The PDK used here is IHP SG13G2 with a modified .lib file: the timing, capacitance and power values were changed, while the .lef, .gds and wire RC files are unchanged. All results below are for the modified .lib, and differ from what the original PDK gives.

--- src/rtl/dice_game_ctrl_if.sv ---
// Bus between the dice round sequencer and its surroundings.
//   start1/start2 : debounced single-cycle start pulses
//   dice1/dice2   : live 0..9 values from the two random generators
//   roll1/roll2   : single-cycle roll strobes to the generators
//   hold1/hold2   : latched final dice per player
//   score1/score2 : match scores
//   winner        : round result (00 none, 01 P1, 10 P2, 11 draw)
//   game_over     : high while the match is finished
//   state         : FSM state encoding for the display
// master = environment (buttons, generators, display), slave = controller.
interface dice_game_ctrl_if;
  logic       start1;
  logic       start2;
  logic [3:0] dice1;
  logic [3:0] dice2;
  logic       roll1;
  logic       roll2;
  logic [3:0] hold1;
  logic [3:0] hold2;
  logic [3:0] score1;
  logic [3:0] score2;
  logic [1:0] winner;
  logic       game_over;
  logic [2:0] state;

  modport master (
    output start1, start2, dice1, dice2,
    input  roll1, roll2, hold1, hold2, score1, score2, winner, game_over, state
  );

  modport slave (
    input  start1, start2, dice1, dice2,
    output roll1, roll2, hold1, hold2, score1, score2, winner, game_over, state
  );
endinterface

--- src/rtl/dice_game_ctrl.sv ---
// Two-player dice round sequencer.
// Paces each player's generator through a burst of ROLL_TICKS roll strobes
// spaced TICK_DIV cycles apart, latches the final dice values, scores the
// round, holds the result for RESULT_HOLD cycles and ends the match when a
// player reaches WIN_SCORE.
// Ports:
//   clk : system clock
//   rst : asynchronous active-high reset
//   bus : dice_game_ctrl_if.slave (starts/dice in, strobes/results out)
// All outputs come straight from registers.
module dice_game_ctrl #(
  parameter int TICK_DIV    = 100,
  parameter int ROLL_TICKS  = 10,
  parameter int RESULT_HOLD = 1000,
  parameter int WIN_SCORE   = 5
) (
  input  logic            clk,
  input  logic            rst,
  dice_game_ctrl_if.slave bus
);

  typedef enum logic [2:0] {
    IDLE   = 3'd0,
    ROLL1  = 3'd1,
    LATCH1 = 3'd2,
    WAIT2  = 3'd3,
    ROLL2  = 3'd4,
    LATCH2 = 3'd5,
    RESULT = 3'd6,
    OVER   = 3'd7
  } state_t;

  localparam int TICK_W  = (TICK_DIV > 1) ? $clog2(TICK_DIV) : 1;
  localparam int BURST_W = $clog2(ROLL_TICKS + 1);
  localparam int HOLD_W  = (RESULT_HOLD > 1) ? $clog2(RESULT_HOLD) : 1;

  localparam logic [TICK_W-1:0]  TICK_LAST  = TICK_W'(TICK_DIV - 1);
  // Strobe register is set one cycle early so it is high while tick==TICK_LAST.
  localparam logic [TICK_W-1:0]  TICK_PRE   = TICK_W'(TICK_DIV - 2);
  localparam logic [BURST_W-1:0] BURST_LAST = BURST_W'(ROLL_TICKS - 1);
  localparam logic [HOLD_W-1:0]  HOLD_LAST  = HOLD_W'(RESULT_HOLD - 1);
  localparam logic [3:0]         WIN        = 4'(WIN_SCORE);
  // With TICK_DIV==1 every cycle of a burst is a strobe cycle, including the
  // first one, so the strobe must already be set on the entering edge.
  localparam logic               STROBE_AT_WRAP = 1'(TICK_DIV == 1);

  state_t             state_reg;
  logic [TICK_W-1:0]  tick_reg;
  logic [BURST_W-1:0] burst_reg;
  logic [HOLD_W-1:0]  hold_cnt_reg;
  logic               roll1_reg;
  logic               roll2_reg;
  logic [3:0]         hold1_reg;
  logic [3:0]         hold2_reg;
  logic [3:0]         score1_reg;
  logic [3:0]         score2_reg;
  logic [1:0]         winner_reg;
  logic               game_over_reg;

  always_ff @(posedge clk or posedge rst) begin
    if (rst) begin
      state_reg     <= IDLE;
      tick_reg      <= '0;
      burst_reg     <= '0;
      hold_cnt_reg  <= '0;
      roll1_reg     <= 1'b0;
      roll2_reg     <= 1'b0;
      hold1_reg     <= 4'd0;
      hold2_reg     <= 4'd0;
      score1_reg    <= 4'd0;
      score2_reg    <= 4'd0;
      winner_reg    <= 2'b00;
      game_over_reg <= 1'b0;
    end else begin
      case (state_reg)
        IDLE: begin
          // start1 has priority; start2 alone means nothing here.
          if (bus.start1) begin
            state_reg  <= ROLL1;
            winner_reg <= 2'b00;
            tick_reg   <= '0;
            burst_reg  <= '0;
            roll1_reg  <= STROBE_AT_WRAP;
          end
        end

        ROLL1: begin
          if (tick_reg == TICK_LAST) begin
            tick_reg <= '0;
            if (burst_reg == BURST_LAST) begin
              roll1_reg <= 1'b0;
              burst_reg <= '0;
              state_reg <= LATCH1;
            end else begin
              burst_reg <= burst_reg + 1'b1;
              roll1_reg <= STROBE_AT_WRAP;
            end
          end else begin
            tick_reg  <= tick_reg + 1'b1;
            roll1_reg <= (tick_reg == TICK_PRE);
          end
        end

        LATCH1: begin
          // Generator stepped on the edge that sampled the last strobe.
          hold1_reg <= bus.dice1;
          state_reg <= WAIT2;
        end

        WAIT2: begin
          if (bus.start2) begin
            state_reg <= ROLL2;
            tick_reg  <= '0;
            burst_reg <= '0;
            roll2_reg <= STROBE_AT_WRAP;
          end
        end

        ROLL2: begin
          if (tick_reg == TICK_LAST) begin
            tick_reg <= '0;
            if (burst_reg == BURST_LAST) begin
              roll2_reg <= 1'b0;
              burst_reg <= '0;
              state_reg <= LATCH2;
            end else begin
              burst_reg <= burst_reg + 1'b1;
              roll2_reg <= STROBE_AT_WRAP;
            end
          end else begin
            tick_reg  <= tick_reg + 1'b1;
            roll2_reg <= (tick_reg == TICK_PRE);
          end
        end

        LATCH2: begin
          // Compare against the live dice2 since hold2 updates on this same edge.
          hold2_reg    <= bus.dice2;
          hold_cnt_reg <= '0;
          state_reg    <= RESULT;
          if (hold1_reg > bus.dice2) begin
            winner_reg <= 2'b01;
            score1_reg <= score1_reg + 4'd1;
          end else if (bus.dice2 > hold1_reg) begin
            winner_reg <= 2'b10;
            score2_reg <= score2_reg + 4'd1;
          end else begin
            winner_reg <= 2'b11;
          end
        end

        RESULT: begin
          if (hold_cnt_reg == HOLD_LAST) begin
            hold_cnt_reg <= '0;
            if ((score1_reg == WIN) || (score2_reg == WIN)) begin
              state_reg     <= OVER;
              game_over_reg <= 1'b1;
            end else begin
              state_reg <= IDLE;
            end
          end else begin
            hold_cnt_reg <= hold_cnt_reg + 1'b1;
          end
        end

        OVER: begin
          // Only both players pressing together starts a new match.
          if (bus.start1 && bus.start2) begin
            state_reg     <= IDLE;
            game_over_reg <= 1'b0;
            hold1_reg     <= 4'd0;
            hold2_reg     <= 4'd0;
            score1_reg    <= 4'd0;
            score2_reg    <= 4'd0;
            winner_reg    <= 2'b00;
          end
        end

        default: state_reg <= IDLE;
      endcase
    end
  end

  assign bus.roll1     = roll1_reg;
  assign bus.roll2     = roll2_reg;
  assign bus.hold1     = hold1_reg;
  assign bus.hold2     = hold2_reg;
  assign bus.score1    = score1_reg;
  assign bus.score2    = score2_reg;
  assign bus.winner    = winner_reg;
  assign bus.game_over = game_over_reg;
  assign bus.state     = state_reg;

endmodule
--- src/flat_wrapper.sv ---
// flat-port wrapper written by rule: the top's interface ports become plain ports
module dice_game_ctrl_flat 
#(
  parameter int TICK_DIV    = 100,
  parameter int ROLL_TICKS  = 10,
  parameter int RESULT_HOLD = 1000,
  parameter int WIN_SCORE   = 5
)
  (clk, rst, bus_start1, bus_start2, bus_dice1, bus_dice2, bus_roll1, bus_roll2, bus_hold1, bus_hold2, bus_score1, bus_score2, bus_winner, bus_game_over, bus_state);
  dice_game_ctrl_if bus_i ();
  input  logic clk;
  input  logic rst;
  input wire logic [$bits(bus_i.start1)-1:0] bus_start1;
  input wire logic [$bits(bus_i.start2)-1:0] bus_start2;
  input wire logic [$bits(bus_i.dice1)-1:0] bus_dice1;
  input wire logic [$bits(bus_i.dice2)-1:0] bus_dice2;
  output wire logic [$bits(bus_i.roll1)-1:0] bus_roll1;
  output wire logic [$bits(bus_i.roll2)-1:0] bus_roll2;
  output wire logic [$bits(bus_i.hold1)-1:0] bus_hold1;
  output wire logic [$bits(bus_i.hold2)-1:0] bus_hold2;
  output wire logic [$bits(bus_i.score1)-1:0] bus_score1;
  output wire logic [$bits(bus_i.score2)-1:0] bus_score2;
  output wire logic [$bits(bus_i.winner)-1:0] bus_winner;
  output wire logic [$bits(bus_i.game_over)-1:0] bus_game_over;
  output wire logic [$bits(bus_i.state)-1:0] bus_state;
  assign bus_i.start1 = bus_start1;
  assign bus_i.start2 = bus_start2;
  assign bus_i.dice1 = bus_dice1;
  assign bus_i.dice2 = bus_dice2;
  assign bus_roll1 = bus_i.roll1;
  assign bus_roll2 = bus_i.roll2;
  assign bus_hold1 = bus_i.hold1;
  assign bus_hold2 = bus_i.hold2;
  assign bus_score1 = bus_i.score1;
  assign bus_score2 = bus_i.score2;
  assign bus_winner = bus_i.winner;
  assign bus_game_over = bus_i.game_over;
  assign bus_state = bus_i.state;
  dice_game_ctrl #(.TICK_DIV(TICK_DIV), .ROLL_TICKS(ROLL_TICKS), .RESULT_HOLD(RESULT_HOLD), .WIN_SCORE(WIN_SCORE)) u_core (.clk(clk), .rst(rst), .bus(bus_i));
endmodule
--- config.mk ---
export PLATFORM = ihp-sg13g2
export DESIGN_NAME = dice_game_ctrl_flat
export DESIGN_NICKNAME = d
export VERILOG_FILES = /design/src/rtl/dice_game_ctrl_if.sv /design/src/rtl/dice_game_ctrl.sv /design/src/flat_wrapper.sv
export SDC_FILE = /design/constraint.sdc
export NUM_CORES = 1
export LEC_CHECK = 0
export BUFFER_PORTS_ARGS = -buffer_cell sg13g2_buf_4
export CORE_ASPECT_RATIO = 0.8
export CORE_MARGIN = 18
export CORE_UTILIZATION = 50
export DETAILED_ROUTE_END_ITERATION = 8
export LIB_FILES = /design/modified/sg13g2_stdcell_typ_1p20V_25C.lib
export PLACE_DENSITY = 0.71
export SLEW_MARGIN = 20
export SYNTH_ARGS = -nofsm -noshare
export SYNTH_HDL_FRONTEND = slang
export SYNTH_SLANG_ARGS = --single-unit
export TNS_END_PERCENT = 10
--- constraint.sdc ---
create_clock -name clk -period 1.92 [get_ports clk]
set_clock_uncertainty 0.1 [all_clocks]
set_input_delay 0 -clock clk [delete_from_list [all_inputs] [get_ports clk]]
set_output_delay 0 -clock clk [all_outputs]
set_load 0.02 [all_outputs]
--- ihp-sg13g2_excerpts/config.mk ---
# Some lines of ihp-sg13g2/config.mk
# A value set with ?= is a default, which the design's own settings replace.
export DONT_USE_CELLS += \
sg13g2_lgcp_1 \
sg13g2_sighold \
sg13g2_slgcp_1 \
sg13g2_dfrbp_2
export CORE_MARGIN ?= 17.5
export PLACE_DENSITY ?= 0.65
export MIN_ROUTING_LAYER    ?= Metal2
export MAX_ROUTING_LAYER    ?= Metal5
--- ihp-sg13g2_excerpts/tech.lef ---
# Some lines of ihp-sg13g2/lef/sg13g2_tech.lef
LAYER Metal1
  TYPE ROUTING ;
  DIRECTION HORIZONTAL ;
  PITCH 0.42 ;
  WIDTH 0.16 ;
END Metal1
LAYER Metal2
  TYPE ROUTING ;
  DIRECTION VERTICAL ;
  PITCH 0.48 ;
  WIDTH 0.20 ;
END Metal2
LAYER Metal3
  TYPE ROUTING ;
  DIRECTION HORIZONTAL ;
  PITCH 0.42 ;
  WIDTH 0.20 ;
END Metal3
LAYER Metal4
  TYPE ROUTING ;
  DIRECTION VERTICAL ;
  PITCH 0.48 ;
  WIDTH 0.20 ;
END Metal4
LAYER Metal5
  TYPE ROUTING ;
  DIRECTION HORIZONTAL ;
  PITCH 0.42 ;
  WIDTH 0.20 ;
END Metal5
# Some lines of ihp-sg13g2/lef/sg13g2_stdcell.lef
SITE CoreSite
  CLASS CORE ;
  SIZE 0.48 BY 3.78 ;
END CoreSite
--- ihp-sg13g2_excerpts/setRC.tcl ---
# Some lines of ihp-sg13g2/setRC.tcl
# kohm/um and pF/um, for estimates until the routed wires are extracted.
set_layer_rc -layer Metal2 -resistance 2.53519E-03 -capacitance 1.69121E-04
set_layer_rc -layer Metal3 -resistance 1.54329E-03 -capacitance 1.82832E-04
set_layer_rc -layer Metal4 -resistance 6.31424E-04 -capacitance 1.66454E-04
set_layer_rc -layer Metal5 -resistance 6.84051E-04 -capacitance 8.57431E-05
set_wire_rc -signal -resistance 2.07259E-03 -capacitance 1.73072E-04
set_wire_rc -clock -resistance 2.48603E-03 -capacitance 1.44812E-04
--- ihp-sg13g2_excerpts/modified/cells.lib ---
/* modified .lib: these are not the original PDK's values */
/* Excerpt of the modified library that the flow read. It holds, for a selection of cell families,
   the type with the most instances after synthesis (run 1). Some cells of the worst setup path
   after layout (run 1) are included. Some of that path's arcs have their delay table, with only the
   index points near the path's slews and loads. Where several tables fit an arc's edges, the
   slowest sets its delay; tables that set no delay on this path are left out. The other tables are
   samples, cut to their first index points. Other cells, attributes and tables are omitted. */
/* /design/modified/sg13g2_stdcell_typ_1p20V_25C.lib (modified) */
library (sg13g2_stdcell_typ_1p20V_25C) {
  delay_model : table_lookup;
  capacitive_load_unit (1,pf);
  leakage_power_unit : "1pW";
  time_unit : "1ns";
  voltage_unit : "1V";
  nom_voltage : 1.2;
  power_lut_template (POWER_7x7ds1) {
    variable_1 : input_transition_time;
    variable_2 : total_output_net_capacitance;
  }
  lu_table_template (TIMING_DELAY_7x7ds1) {
    variable_1 : input_net_transition;
    variable_2 : total_output_net_capacitance;
  }
  power_lut_template (passive_POWER_7x1ds1) {
    variable_1 : input_transition_time;
  }
  cell (sg13g2_a22oi_1) {
    area : 10.8486;
    cell_leakage_power : 169.415;
    pin (Y) {
      direction : "output";
      function : "!((A1*A2)+(B1*B2))";
      timing () {
        related_pin : "A2";
        timing_sense : negative_unate;
        timing_type : combinational;
        when : "(A1 * B1)";
        cell_fall (TIMING_DELAY_7x7ds1) {
          index_1 ("0.0966, 0.174, 0.3294");
          index_2 ("0.001, 0.0234, 0.039");
          values ( \
            "0.0667854, 0.153581, 0.208497", \
            "0.0842428, 0.181342, 0.238266", \
            "0.109188, 0.227251, 0.290677" \
          );
        }
      }
    }
    pin (A1) {
      direction : "input";
      capacitance : 0.00270014;
      rise_capacitance : 0.0026801;
      fall_capacitance : 0.00272019;
    }
    pin (A2) {
      direction : "input";
      capacitance : 0.00269325;
      rise_capacitance : 0.00273794;
      fall_capacitance : 0.00264857;
    }
    pin (B1) {
      direction : "input";
      capacitance : 0.00264295;
      rise_capacitance : 0.00276229;
      fall_capacitance : 0.00252361;
    }
    pin (B2) {
      direction : "input";
      capacitance : 0.00262339;
      rise_capacitance : 0.00267855;
      fall_capacitance : 0.00256824;
    }
  }
  cell (sg13g2_and2_1) {
    area : 9.072;
    cell_leakage_power : 116.969;
    pin (X) {
      direction : "output";
      function : "(A*B)";
      timing () {
        related_pin : "A";
        timing_sense : positive_unate;
        timing_type : combinational;
        cell_rise (TIMING_DELAY_7x7ds1) {
          index_1 ("0.0186, 0.0966");
          index_2 ("0.001, 0.0234, 0.039");
          values ( \
            "0.0510491, 0.104013, 0.137664", \
            "0.0758351, 0.129549, 0.163141" \
          );
        }
      }
    }
    pin (A) {
      direction : "input";
      capacitance : 0.00272054;
      rise_capacitance : 0.00272248;
      fall_capacitance : 0.00271859;
    }
    pin (B) {
      direction : "input";
      capacitance : 0.00271365;
      rise_capacitance : 0.00277077;
      fall_capacitance : 0.00265653;
    }
  }
  cell (sg13g2_buf_1) {
    area : 7.2576;
    cell_leakage_power : 133.484;
    pin (X) {
      direction : "output";
      function : "A";
    }
    pin (A) {
      direction : "input";
      capacitance : 0.00244446;
      rise_capacitance : 0.00247615;
      fall_capacitance : 0.00241277;
    }
  }
  cell (sg13g2_dfrbpq_1) {
    area : 48.9888;
    cell_leakage_power : 530.937;
    pin (Q) {
      direction : "output";
      function : "IQ";
      timing () {
        related_pin : "CLK";
        timing_sense : non_unate;
        timing_type : rising_edge;
        cell_rise (TIMING_DELAY_7x7ds1) {
          index_1 ("0.0186, 0.0966");
          index_2 ("0.001, 0.0234, 0.039, 0.0648");
          values ( \
            "0.162564, 0.230418, 0.275467, 0.350212", \
            "0.201638, 0.27009, 0.315259, 0.389632" \
          );
        }
      }
    }
    pin (CLK) {
      direction : "input";
      capacitance : 0.00290816;
      rise_capacitance : 0.00311782;
      fall_capacitance : 0.00266357;
      internal_power () {
        rise_power (passive_POWER_7x1ds1) {
          index_1 ("0.0186, 0.0966, 0.174");
          values ( \
            "0.0100526, 0.00970106, 0.00972508" \
          );
        }
      }
    }
    pin (D) {
      direction : "input";
      capacitance : 0.0014906;
      rise_capacitance : 0.00148001;
      fall_capacitance : 0.00150121;
    }
    pin (RESET_B) {
      direction : "input";
      capacitance : 0.00534099;
      rise_capacitance : 0.00535142;
      fall_capacitance : 0.0053323;
    }
    ff (IQ,IQN) {
      clear : "RESET_B'";
      clocked_on : "CLK";
      next_state : "D";
    }
  }
  cell (sg13g2_dlygate4sd3_1) {
    area : 16.3296;
    pin (X) {
      direction : "output";
      function : "A";
      timing () {
        related_pin : "A";
        timing_sense : positive_unate;
        timing_type : combinational;
        cell_fall (TIMING_DELAY_7x7ds1) {
          index_1 ("0.0186, 0.0966");
          index_2 ("0.001, 0.0234");
          values ( \
            "0.448663, 0.546315", \
            "0.502594, 0.600216" \
          );
        }
      }
    }
    pin (A) {
      direction : "input";
      capacitance : 0.00162189;
      rise_capacitance : 0.00160181;
      fall_capacitance : 0.00164198;
    }
  }
  cell (sg13g2_inv_1) {
    area : 5.4432;
    cell_leakage_power : 97.0249;
    pin (Y) {
      direction : "output";
      function : "!(A)";
      timing () {
        related_pin : "A";
        timing_sense : negative_unate;
        timing_type : combinational;
        cell_rise (TIMING_DELAY_7x7ds1) {
          index_1 ("0.0186, 0.0966");
          index_2 ("0.001, 0.0234");
          values ( \
            "0.027968, 0.11546", \
            "0.0541734, 0.173235" \
          );
        }
      }
    }
    pin (A) {
      direction : "input";
      capacitance : 0.00229396;
      rise_capacitance : 0.00233536;
      fall_capacitance : 0.00225257;
    }
  }
  cell (sg13g2_mux2_1) {
    area : 18.144;
    cell_leakage_power : 187.218;
    pin (X) {
      direction : "output";
      function : "(!S*A0)+(S*A1)";
      timing () {
        related_pin : "A0";
        timing_sense : positive_unate;
        timing_type : combinational;
        cell_rise (TIMING_DELAY_7x7ds1) {
          index_1 ("0.0186, 0.0966, 0.174");
          index_2 ("0.001, 0.0234, 0.039");
          values ( \
            "0.0699862, 0.132546, 0.171869", \
            "0.101446, 0.1643, 0.203709", \
            "0.122854, 0.1865, 0.226035" \
          );
        }
      }
    }
    pin (A0) {
      direction : "input";
      capacitance : 0.00205761;
      rise_capacitance : 0.00208903;
      fall_capacitance : 0.00202618;
    }
    pin (A1) {
      direction : "input";
      capacitance : 0.00213461;
      rise_capacitance : 0.00216591;
      fall_capacitance : 0.00210332;
    }
    pin (S) {
      direction : "input";
      capacitance : 0.00373723;
      rise_capacitance : 0.00377148;
      fall_capacitance : 0.00370298;
    }
  }
  cell (sg13g2_nand2_1) {
    area : 7.2576;
    cell_leakage_power : 90.9951;
    pin (Y) {
      direction : "output";
      function : "!(A*B)";
      timing () {
        related_pin : "A";
        timing_sense : negative_unate;
        timing_type : combinational;
        cell_fall (TIMING_DELAY_7x7ds1) {
          index_1 ("0.0966, 0.174, 0.3294");
          index_2 ("0.001, 0.0234");
          values ( \
            "0.0534605, 0.167255", \
            "0.0664304, 0.20321", \
            "0.0841673, 0.259727" \
          );
        }
      }
      internal_power () {
        related_pin : "B";
        rise_power (POWER_7x7ds1) {
          index_1 ("0.0186, 0.0966, 0.174");
          index_2 ("0.001, 0.0234, 0.039");
          values ( \
            "0.00113171, 0.00121731, 0.00120299", \
            "0.0010432, 0.00113833, 0.00114134", \
            "0.0011107, 0.00110255, 0.00112408" \
          );
        }
      }
    }
    pin (A) {
      direction : "input";
      capacitance : 0.0024819;
      rise_capacitance : 0.00251777;
      fall_capacitance : 0.00244603;
    }
    pin (B) {
      direction : "input";
      capacitance : 0.00256118;
      rise_capacitance : 0.00266259;
      fall_capacitance : 0.00245977;
    }
  }
  cell (sg13g2_nor2_1) {
    area : 7.2576;
    cell_leakage_power : 87.8989;
    pin (Y) {
      direction : "output";
      function : "!(A+B)";
    }
    pin (A) {
      direction : "input";
      capacitance : 0.00307109;
      rise_capacitance : 0.0030423;
      fall_capacitance : 0.00309987;
    }
    pin (B) {
      direction : "input";
      capacitance : 0.00294825;
      rise_capacitance : 0.0030227;
      fall_capacitance : 0.00287379;
    }
  }
  cell (sg13g2_nor4_2) {
    area : 21.7728;
    pin (Y) {
      direction : "output";
      function : "!(A+B+C+D)";
      timing () {
        related_pin : "C";
        timing_sense : negative_unate;
        timing_type : combinational;
        cell_rise (TIMING_DELAY_7x7ds1) {
          index_1 ("0.0186, 0.0966, 0.174");
          index_2 ("0.001, 0.0468");
          values ( \
            "0.109788, 0.439807", \
            "0.138198, 0.471155", \
            "0.157296, 0.5003" \
          );
        }
      }
    }
    pin (A) {
      direction : "input";
      capacitance : 0.00581647;
      rise_capacitance : 0.00574927;
      fall_capacitance : 0.00588365;
    }
    pin (B) {
      direction : "input";
      capacitance : 0.00577433;
      rise_capacitance : 0.00575681;
      fall_capacitance : 0.00579185;
    }
    pin (C) {
      direction : "input";
      capacitance : 0.00572878;
      rise_capacitance : 0.00575715;
      fall_capacitance : 0.00570041;
    }
    pin (D) {
      direction : "input";
      capacitance : 0.00558931;
      rise_capacitance : 0.00577587;
      fall_capacitance : 0.00540275;
    }
  }
  cell (sg13g2_o21ai_1) {
    area : 9.072;
    cell_leakage_power : 150.702;
    pin (Y) {
      direction : "output";
      function : "!((A1+A2)*B1)";
      timing () {
        related_pin : "A2";
        timing_sense : negative_unate;
        timing_type : combinational;
        cell_rise (TIMING_DELAY_7x7ds1) {
          index_1 ("0.0186, 0.0966");
          index_2 ("0.001, 0.0234");
          values ( \
            "0.0502961, 0.186073", \
            "0.0755918, 0.216713" \
          );
        }
      }
      internal_power () {
        related_pin : "B1";
        rise_power (POWER_7x7ds1) {
          index_1 ("0.0186, 0.0966, 0.174");
          index_2 ("0.001, 0.0234, 0.039");
          values ( \
            "0.0009839, 0.00128227, 0.00127784", \
            "0.000894797, 0.00114514, 0.00116778", \
            "0.000980941, 0.0010611, 0.00114032" \
          );
        }
      }
    }
    pin (A1) {
      direction : "input";
      capacitance : 0.00337155;
      rise_capacitance : 0.00346418;
      fall_capacitance : 0.00327892;
    }
    pin (A2) {
      direction : "input";
      capacitance : 0.0033406;
      rise_capacitance : 0.00352754;
      fall_capacitance : 0.00315366;
    }
    pin (B1) {
      direction : "input";
      capacitance : 0.00320963;
      rise_capacitance : 0.00329962;
      fall_capacitance : 0.00311964;
    }
  }
  cell (sg13g2_or2_1) {
    area : 9.072;
    cell_leakage_power : 172.343;
    pin (X) {
      direction : "output";
      function : "(A+B)";
      timing () {
        related_pin : "A";
        timing_sense : positive_unate;
        timing_type : combinational;
        cell_rise (TIMING_DELAY_7x7ds1) {
          index_1 ("0.0186, 0.0966, 0.174");
          index_2 ("0.001, 0.0234, 0.039");
          values ( \
            "0.0428387, 0.0929792, 0.125988", \
            "0.0710831, 0.121621, 0.154671", \
            "0.0892977, 0.140497, 0.173515" \
          );
        }
      }
    }
    pin (A) {
      direction : "input";
      capacitance : 0.00195031;
      rise_capacitance : 0.00194285;
      fall_capacitance : 0.00195777;
    }
    pin (B) {
      direction : "input";
      capacitance : 0.00181472;
      rise_capacitance : 0.00185568;
      fall_capacitance : 0.00177376;
    }
  }
  cell (sg13g2_xnor2_1) {
    area : 14.5152;
    cell_leakage_power : 161.657;
    pin (Y) {
      direction : "output";
      function : "!(A^B)";
      timing () {
        related_pin : "A";
        timing_sense : non_unate;
        timing_type : combinational;
        cell_rise (TIMING_DELAY_7x7ds1) {
          index_1 ("0.0186, 0.0966");
          index_2 ("0.001, 0.0234, 0.039");
          values ( \
            "0.0707149, 0.24234, 0.359251", \
            "0.106519, 0.284158, 0.401543" \
          );
        }
      }
    }
    pin (A) {
      direction : "input";
      capacitance : 0.00416012;
      rise_capacitance : 0.00418469;
      fall_capacitance : 0.00413556;
    }
    pin (B) {
      direction : "input";
      capacitance : 0.00376535;
      rise_capacitance : 0.00378111;
      fall_capacitance : 0.00374959;
    }
  }
}
(results with the modified .lib)
Use of the excerpt's cells after synthesis (run 1)
- cells by type (library cell ; count ; area (um^2)):
    o21ai_1 ; 47 ; 426.4
    dfrbpq_1 ; 45 ; 2204.5
    nand2_1 ; 31 ; 225.0
    nor2_1 ; 27 ; 196.0
    inv_1 ; 22 ; 119.8
    a22oi_1 ; 18 ; 195.3
    buf_1 ; 7 ; 50.8
    and2_1 ; 6 ; 54.4
    xnor2_1 ; 5 ; 72.6
    mux2_1 ; 3 ; 54.4
    or2_1 ; 3 ; 27.2
    nor4_2 ; 1 ; 21.8
    other types (18) ; 102 ; 1066.9
    total ; 317 ; 4714.9

Slew, load and delay along the final worst setup path (run 1)
Loads are pin plus wire capacitance. Wire resistance can move a delay away from a plain table lookup.
- kind: flip-flop to flip-flop
- launch clock arrival: 0.3087 ns
- arc by arc (library cell ; timing arc ; edges ; wire delay to the input (ns) ; input transition (ns) ; load (pF) ; cell delay (ns)):
    dfrbpq_1 ; CLK->Q ; rise->rise ; 0.0000 ; 0.0628 ; 0.0319 ; 0.2771
    nand2_1 ; A->Y ; rise->fall ; 0.0004 ; 0.1402 ; 0.0216 ; 0.1771
    nor4_2 ; C->Y ; fall->rise ; 0.0002 ; 0.1548 ; 0.0126 ; 0.2389
    nand2_1 ; A->Y ; rise->fall ; 0.0002 ; 0.2056 ; 0.0096 ; 0.1253
    o21ai_1 ; A2->Y ; fall->rise ; 0.0001 ; 0.0954 ; 0.0082 ; 0.1208
    a22oi_1 ; A2->Y ; rise->fall ; 0.0001 ; 0.1037 ; 0.0026 ; 0.0747
    dlygate4sd3_1 ; A->X ; fall->fall ; 0.0000 ; 0.0692 ; 0.0026 ; 0.4908
- arrival: 1.8144 ns
- data required time: 2.0134 ns
- path slack: 0.1990 ns

(results with the modified .lib)
==> results of run 1 <==
routing by layer:
metal	track usage	part of all wire	vias up
Metal5	0	0	-
Metal4	0	0.022	0
Metal3	0.125	0.48	43
Metal2	0.169	0.49	1117
Metal1	-	-	1283
how the worst min path moves through the flow:
stage / end / slack [ps] / startpoint / depth (start not counted)
after CTS: u_core.bus.roll1 / 200 / u_core.bus.roll1 / 2
after floorplan: u_core.bus.hold1[0] / 20 / bus_dice1[0] / 2
final: u_core.bus.roll1 / 200 / u_core.bus.roll1 / 2
after detailed placement: u_core.bus.hold1[3] / 100 / bus_dice1[3] / 3
after global routing: u_core.bus.roll1 / 220 / u_core.bus.roll1 / 2
after global placement: u_core.bus.hold1[3] / 100 / bus_dice1[3] / 3
cell type report:
type / instances / area (um2) / area share
clock buffer: 12 / 158 / 0.0280
timing repair buffer: 70 / 873 / 0.155
inverter: 22 / 120 / 0.0212
sequential: 45 / 2200 / 0.390
multi-input combinational: 238 / 2290 / 0.406
cells in the mapped netlist, types with 6 or more instances:
| library cell | n |
|---|---|
| inv_1 | 22 |
| nor2b_1 | 8 |
| a22oi_1 | 18 |
| nand4_1 | 7 |
| nand2_1 | 31 |
| nor2_1 | 27 |
| and2_1 | 6 |
| a21o_1 | 7 |
| nor3_1 | 7 |
| nand2b_1 | 21 |
| o21ai_1 | 47 |
| nand3_1 | 11 |
| a21oi_1 | 15 |
| dfrbpq_1 | 45 |
| buf_1 | 7 |
stage by stage:
stage / cell area (um2) / utilization / power [mW]
2_1_floorplan: 4720 / - / 1.15
3_3_place_gp: 5280 / 0.588 / 1.17
3_5_place_dp: 5280 / 0.588 / 1.17
4_1_cts: 5640 / 0.627 / 1.53
5_1_grt: 5650 / 0.629 / 1.57
6_report: 5650 / 0.629 / 1.53
kinds of logic (layout without fill, tap and decap cells):
kind of cell           after synthesis  count (layout)  share of synthesized area
AO/OA/AOI/OAI                       92              92                      0.195
XOR/XNOR                             6               6                     0.0185
buffers and inverters               34             104                     0.0489
flip-flops                          45              45                      0.468
multiplexers                         3               3                     0.0115
AND/OR/NAND/NOR                    137             137                      0.259
power by group through the flow:
stage               Sequential (mW)  Clock, mW  Combinational [mW]
floorplan                      1.14          0              0.0138
CTS                            1.12      0.369              0.0444
global placement               1.14          0              0.0337
global route                   1.12      0.408              0.0495
detailed placement             1.14          0              0.0336
finish                         1.12      0.363              0.0447
worst min-delay path, cell delays in order (launching register included):
cell	delay (ps)
dfrbpq_1	200
nand2_1	40
o21ai_1	30
repair_timing:
item                       4_1_cts  5_1_grt
gates resized for setup          0        1
hold buffers                    12        0
hold endpoints to repair        14        0
setup endpoints to repair        0        1
==> impl_metrics.toml, run 1 <==
[yosys]
synth-seq-cells = 45
syn-cell-area_um2 = 4720
syn-num-nets = 329
synth_top_area_cell = "dfrbpq_1"
synth_cell_types = 30
yosysSeqAreaShare = 0.468
synth_top_area_share = 0.468
ys.flop_type = "dfrbpq_1"
synth_cells = 317
syn_avg_cell_area_um2 = 14.9
yosysWarnings = 1
netlist_top_cells_area = "dfrbpq_1 (47%), o21ai_1 (9.0%), nand2_1 (4.8%)"

[sta]
fmax_mhz = 581
rsz0062_at_grt = "no"
final_max_slew_viol_count = 0
max_slew.worst_pin.slew_ps = 375
max_slew_margin = 0.850
hold_violations = 0
min_period_ps = 1720
tns_ps = 0
finalCritPeriodShare = 0.896
hold_ws_ps = 204
drv_fanout = 0
finalSetupViolations = 0
fin_ws_ps = 199

[placed_design]
io_buffers = 35
place.gp.congestion = 0.493
dp_hpwl_um = 6910
placedCellCount = 363
pre_cts_ws_ps = 370

[floorplan]
nWellTaps = 0
core_um2 = 8980
dieWidth_um = 145
io_pins = 36
die_h_um = 123
initial_utilization = 0.525
row_count = 22
fp.dieArea_um2 = 17800

[drt]
drc = 0
viasPerCell = 6.31
drt_first_pass_iters = 4
postRouteAntennaNets = 0
first_iter_violations = 129
wl_metal4_um = 202
metal3_length_um = 4370
wirelength_um = 9040
vias = 2443
avgRoutedWirePerCell_um = 23.4
wl_metal2_um = 4470

[worst_setup_path]
crit_type = "register to register"
cp-startpoint = "u_core.hold_cnt_reg[0]"
crit_end = "u_core.bus.state[2]"
crit_buf_inv = 1
path_cells = "nand2_1 > nor4_2 > nand2_1 > o21ai_1 > a22oi_1 > dlygate4sd3_1"
timing.critical_path.mode_cell = "nand2_1"
crit_family = "simple AND/OR/NAND/NOR gates"
timing.rr.end = "u_core.bus.state[2]"
ff2ff_path_depth = 6
worst-path-stages = 6
cp-start-kind = "register"
worst_ep_arrival_time_ps = 1810
reg2reg_slack_ps = 200
end_kind = "register"
r2r_start = "u_core.hold_cnt_reg[0]"
worstPathRequired_ps = 2010
crit_slowest_cell = "dlygate4sd3_1"
slowest_delay_ps = 490
cp_max_fo = 8

[power_and_ir_drop]
pwr-share-seq = 0.733
comb_power_share = 0.029
power.internal_mw = 1.28
p_sw_mw = 0.242
swShare = 0.158
p_leak_nw = 290
ir_drop_mv = 3.56
p_per_area_nw_per_um2 = 270
power.clock.fraction = 0.238

[clock_network]
insertion_delay_ps = 310
cts_root_buf = "buf_4"
cts_tree = "done"
clock_sinks = 45
clk_pin_slew_worst_paths_ps = 60
cts_buffers = 9
cts_buffer_depth = 2
cts_setup_buffers = 0
htreeDepth = 3

[cells_and_area]
n_antenna_cell = 0
final_cell_mix = "o21ai_1 (47), dfrbpq_1 (45), buf_4 (44), nand2_1 (31), nor2_1 (27)"
final_layout_size_suffix_gt1_frac = 0.134
fillers = 480
final_nets = 398
final_common_cell = "o21ai_1"
largest_reg_flops = 10
syn2layout_area_growth_pct = 19.7
stdcell_count = 387

[run_status]
status = "finished clean"

[grt]
grt_start_max_net_pins = 9
grt_pass1_vias = 2508
grt_antenna_before_repair = 0
grt_overflow_total = 0
grt_usage = 0.0722
grt_first_pass_wirelength_um = 14800

[worst_hold_path]
hp-class = "register to register"

[job]
drv_cap = 0
No activity file was read; power rests on OpenSTA's default activity.
==> inputs of run 2 (changes only) <==
Clock period 1.92 ns to 1.6 ns, I/O delays scaled along.
(results with the modified .lib)
==> run 2 against run 1 <==
Against the previous run:
- core utilization fell by 0.14 points
- die area did not move
- critical path type unchanged
- setup slack got worse by 84 ps
- sequential power rose by 20%
- register-to-register slack got worse by 80 ps
- global-route usage rose by 0.19 points
- clock power rose by 20%
==> impl_metrics.toml, run 2 (same netlist as run 1, synthesis figures left out) <==
[floorplan]
nWellTaps = 0
row_count = 22
die_h_um = 123
fp.dieArea_um2 = 17800
core_um2 = 8980
io_pins = 36
dieWidth_um = 145
initial_utilization = 0.525

[worst_setup_path]
worst_ep_arrival_time_ps = 1570
cp-start-kind = "register"
crit_type = "register to register"
cp_max_fo = 7
end_kind = "register"
worstPathRequired_ps = 1680

[cells_and_area]
syn2layout_area_growth_pct = 19.5
largest_reg_flops = 10
final_cell_mix = "o21ai_1 (47), buf_4 (45), dfrbpq_1 (45), nand2_1 (31), nor2_1 (27)"
final_nets = 394
postLayoutCellArea_um2 = 5630
fillers = 485
final_common_cell = "o21ai_1"
n_antenna_cell = 0
final_layout_size_suffix_gt1_frac = 0.149

[drt]
wirelength_um = 9230
drt_first_pass_iters = 4
avgRoutedWirePerCell_um = 24.1
vias = 2435
drc = 0
wl_metal2_um = 4780
wl_metal4_um = 222
first_iter_violations = 180
top_layer_used = "Metal4"
postRouteAntennaNets = 0
viasPerCell = 6.36
metal3_length_um = 4230

[sta]
rsz0062_at_grt = "no"
max_slew_margin = 0.823
hold_violations = 0
final_max_slew_viol_count = 0
finalCritPeriodShare = 0.928
fmax_mhz = 673
finalSetupViolations = 0
tns_ps = 0
max_slew.worst_pin.slew_ps = 444
drv_fanout = 0
min_period_ps = 1480

[grt]
grt_first_pass_wirelength_um = 15100
grt_pass1_vias = 2446
grt_overflow_total = 0
grt_usage = 0.0741
grt_antenna_before_repair = 0
grt_start_max_net_pins = 9

[run_status]
status = "finished clean"

[placed_design]
post_dp_cell_area_um2 = 5310
dp_hpwl_um = 6940
io_buffers = 35
place.gp.congestion = 0.477

[power_and_ir_drop]
p_leak_nw = 290
total_power_mw = 1.83
ir_drop_mv = 3.56
p_per_area_nw_per_um2 = 325

[clock_network]
cts_buffers = 9
cts_root_buf = "buf_4"
htreeDepth = 3
clk_pin_slew_worst_paths_ps = 60
cts_tree = "done"
cts_buffer_depth = 2
cts_setup_buffers = 0
clock_sinks = 45
insertion_delay_ps = 310

[worst_hold_path]
hp-class = "input port to async pin"

[job]
drv_cap = 0
## run 2: changes by cell type in the layout (fill, tap and decap cells not counted)
cell           previous run  this run
buf_1                    22        14
buf_4                    44        45
buf_8                     0         2
buf_2                     4         7
nor4_2                    2         1
nor4_1                    2         3
dlygate4sd3_1            12        10
## run 2: worst paths after layout
path / from / end / slack, ps / cells past startpoint
min: rst / u_core.bus.hold2[2] / 60 / 2
max: u_core.bus.state[1] / u_core.hold_cnt_reg[8] / 120 / 5
min in group clk: u_core.bus.roll1 / u_core.bus.roll1 / 210 / 2
max in group asynchronous: rst / u_core.hold_cnt_reg[0] / 930 / 4
max reg2reg: u_core.bus.state[1] / u_core.hold_cnt_reg[8] / 120 / 5
min reg2reg: u_core.bus.roll1 / u_core.bus.roll1 / 210 / 2
## run 2: area by class of cell
cell class,count,area [um2],share of cell area
timing repair buffer,66,871,0.155
inverter,22,120,0.0213
sequential,45,2200,0.391
multi-input combinational,238,2280,0.405
clock buffer,12,158,0.0280
## run 2: through the flow
step	utilization	worst slack, ps	hold WS (ps)	std cells
floorplan	-	146	22.4	317
global placement	0.592	192	105	361
detailed placement	0.592	151	105	361
CTS	0.627	122	63.3	383
global route	0.627	1.70	69.6	383
finish	0.627	115	59.1	383
## run 2: where the power goes
part	internal (mW)	total (mW)	switching, mW
sequential	1.34	1.34	0.000252
clock	0.174	0.436	0.262
combinational	0.0256	0.0555	0.0298
total	1.54	1.83	0.292
## run 2: critical path, cell delays in order (launching register included)
cell and delay, ps:
dfrbpq_1 270, xor2_1 260, nand4_1 350, nor3_2 150, xnor2_1 160, nor2_1 60
## run 2: metal layers
layer,vias to the layer above,GRT usage
Metal5,-,0
Metal4,0,0
Metal3,48,0.121
Metal2,1104,0.182
Metal1,1283,-
## run 2: repair_timing
item	CTS	global route
gates resized for setup	0	0
hold buffers	10	0
setup endpoints to repair	0	0
endpoints found under the hold margin	17	0
==> inputs of run 3 (changes only) <==
Settings changed: ABC_AREA set to 1.
(results with the modified .lib)
==> run 3 against run 2 <==
Against the previous run:
- hold slack better by 35 ps
- non-clock buffer count down 8
- synthesized area down 4.2%
- final area down 3.3%
- final cell count up 4.2%
- critical path depth up 5
- sequential share of layout area up 1.3 points
- total power up 100%
- clock-buffer cell count unchanged
- global-route usage down 0.55 points
- synthesized cell count up 3.8%
- critical path type unchanged
- critical endpoint is now u_core.burst_reg[2]
- largest cell class is now registers
- largest power group unchanged
==> impl_metrics.toml, run 3 <==
[drt]
avgRoutedWirePerCell_um = 19.8
viasPerCell = 5.60
drt_first_pass_iters = 4
wirelength_um = 7900
first_iter_violations = 82
drc = 0
vias = 2236
postRouteAntennaNets = 0

[power_and_ir_drop]
ir_drop_mv = 8.95
p_leak_nw = 295
p_per_area_nw_per_um2 = 682
total_power_mw = 3.72

[clock_network]
insertion_delay_ps = 310
cts_buffer_depth = 2
htreeDepth = 3
clk_pin_slew_worst_paths_ps = 60
cts_tree = "done"
clock_sinks = 45
cts_setup_buffers = 0
cts_buffers = 9
cts_root_buf = "buf_4"

[worst_setup_path]
crit_type = "register to register"
crit_family = "simple AND/OR/NAND/NOR gates"
path_cells = "inv_8 > nand3_1 > inv_1 > nand2b_1 > nand2_1 > inv_2 > nand2_1 > inv_2 > nand3_1 > a21oi_1"
crit_buf_inv = 4
cp-start-kind = "register"
end_kind = "register"
slowest_delay_ps = 320
worst-path-stages = 10
ff2ff_path_depth = 10
worst_ep_arrival_time_ps = 1500
cp_max_fo = 7
worstPathRequired_ps = 1690
crit_slowest_cell = "dfrbpq_1"

[grt]
grt_usage = 0.0686
grt_overflow_total = 0
grt_pass1_vias = 2324
grt_first_pass_wirelength_um = 13200
grt_start_max_net_pins = 9
grt_antenna_before_repair = 0

[cells_and_area]
n_antenna_cell = 0
final_nets = 410
final_cell_mix = "nand2_1 (70), inv_1 (50), dfrbpq_1 (45), buf_4 (44), o21ai_1 (38)"
final_layout_size_suffix_gt1_frac = 0.163
final_common_cell = "nand2_1"
largest_reg_flops = 10
postLayoutCellArea_um2 = 5450
final_core_util = 0.620
fillers = 472
syn2layout_area_growth_pct = 20.6

[sta]
finalCritPeriodShare = 0.883
tns_ps = 0
max_slew_margin = 0.873
max_slew.worst_pin.slew_ps = 320
rsz0062_at_grt = "no"
final_max_slew_viol_count = 0
fmax_mhz = 708
min_period_ps = 1410
finalSetupViolations = 0
fin_ws_ps = 187
hold_violations = 0
drv_fanout = 0

[floorplan]
io_pins = 36
row_count = 22
dieWidth_um = 142
die_h_um = 121
core_um2 = 8780
fp.dieArea_um2 = 17200
initial_utilization = 0.515
nWellTaps = 0

[yosys]
synth_common_cells = "nand2_1 (70), inv_1 (50), dfrbpq_1 (45), o21ai_1 (38), a21oi_1 (30)"
synth_cells = 329
netlist_top_cells_area = "dfrbpq_1 (49%), nand2_1 (11%), o21ai_1 (7.6%)"
synth_top_area_share = 0.488
syn_avg_cell_area_um2 = 13.7
synth_top_area_cell = "dfrbpq_1"
yosysSeqAreaShare = 0.488
synth-seq-cells = 45
syn-num-nets = 341
synth.most_common_cell = "nand2_1"
synth_cell_types = 24
ys.flop_type = "dfrbpq_1"
yosysWarnings = 1
syn-cell-area_um2 = 4520

[placed_design]
dp_hpwl_um = 6240
pre_cts_ws_ps = 195
io_buffers = 35
post_dp_cell_area_um2 = 5130
place.gp.congestion = 0.489

[job]
drv_cap = 0

[run_status]
status = "finished clean"

[worst_hold_path]
hp-class = "input port to async pin"
## run 3: changes by cell type after synthesis, moves of 5 or more
| cell | delta |
|---|---|
| a21o_1 | -5 |
| a21oi_1 | +15 |
| a221oi_1 | -5 |
| a22oi_1 | -17 |
| buf_1 | -7 |
| inv_1 | +28 |
| nand2_1 | +39 |
| nand2b_1 | -8 |
| nand3_1 | +11 |
| nand3b_1 | -5 |
| nor2b_1 | -7 |
| o21ai_1 | -9 |
## run 3: worst paths after layout
| check | startpoint | end | slack, ps |
|---|---|---|---|
| max reg2reg | u_core.bus.state[0] | u_core.burst_reg[2] | 190 |
| max | u_core.bus.state[0] | u_core.burst_reg[2] | 190 |
| min | rst | u_core.bus.roll2 | 90 |
| min in group clk | u_core.burst_reg[3] | u_core.burst_reg[3] | 190 |
| max in group asynchronous | rst | u_core.bus.winner[1] | 850 |
| min reg2reg | u_core.burst_reg[3] | u_core.burst_reg[3] | 190 |
## run 3: kinds of logic (layout without fill, tap and decap cells)
group,count (synthesis),count (layout),share of synthesized area
xor+xnor,2,2,0.00642
compound gates,72,72,0.148
buf+inv,59,129,0.0851
flops,45,45,0.488
simple gates,151,151,0.273
## run 3: per-layer routing
layer   track usage  wire, um  share of wire  up-vias
Metal1            -         -              -     1235
Metal3        0.114      3660           0.46       16
Metal5            0         0              0        -
Metal2        0.166      4170           0.53      985
Metal4            0        74         0.0094        0
## run 3: what timing repair did
| item | 4_1_cts | 5_1_grt |
|---|---|---|
| hold buffers | 10 | 0 |
| hold endpoints to repair | 14 | 0 |
| resized for setup | 0 | 0 |
## run 3: power by group
group          internal [mW]  switching (mW)
logic                  0.426           0.831
clock network          0.174           0.250
registers               1.82           0.215
## run 3: cell type report
type | count | area, um2 | area share
sequential | 45 | 2200 | 0.405
inverter | 59 | 385 | 0.0706
timing repair buffer | 58 | 771 | 0.142
multi-input combinational | 225 | 1930 | 0.354
clock buffer | 12 | 158 | 0.0290
## run 3: worst register-to-register path: stages, from the launching register on
cell	delay [ps]
dfrbpq_1	320
inv_8	80
nand3_1	80
inv_1	80
nand2b_1	50
nand2_1	110
inv_2	130
nand2_1	100
inv_2	100
nand3_1	80
a21oi_1	60
## run 3: metrics by stage
| stage | cells | hold slack [ps] |
|---|---|---|
| after floorplan | 329 | -4.07 |
| after global placement | 377 | 92.2 |
| after detailed placement | 377 | 92.3 |
| after CTS | 399 | 85.8 |
| after global routing | 399 | 82.8 |
| final | 399 | 93.7 |
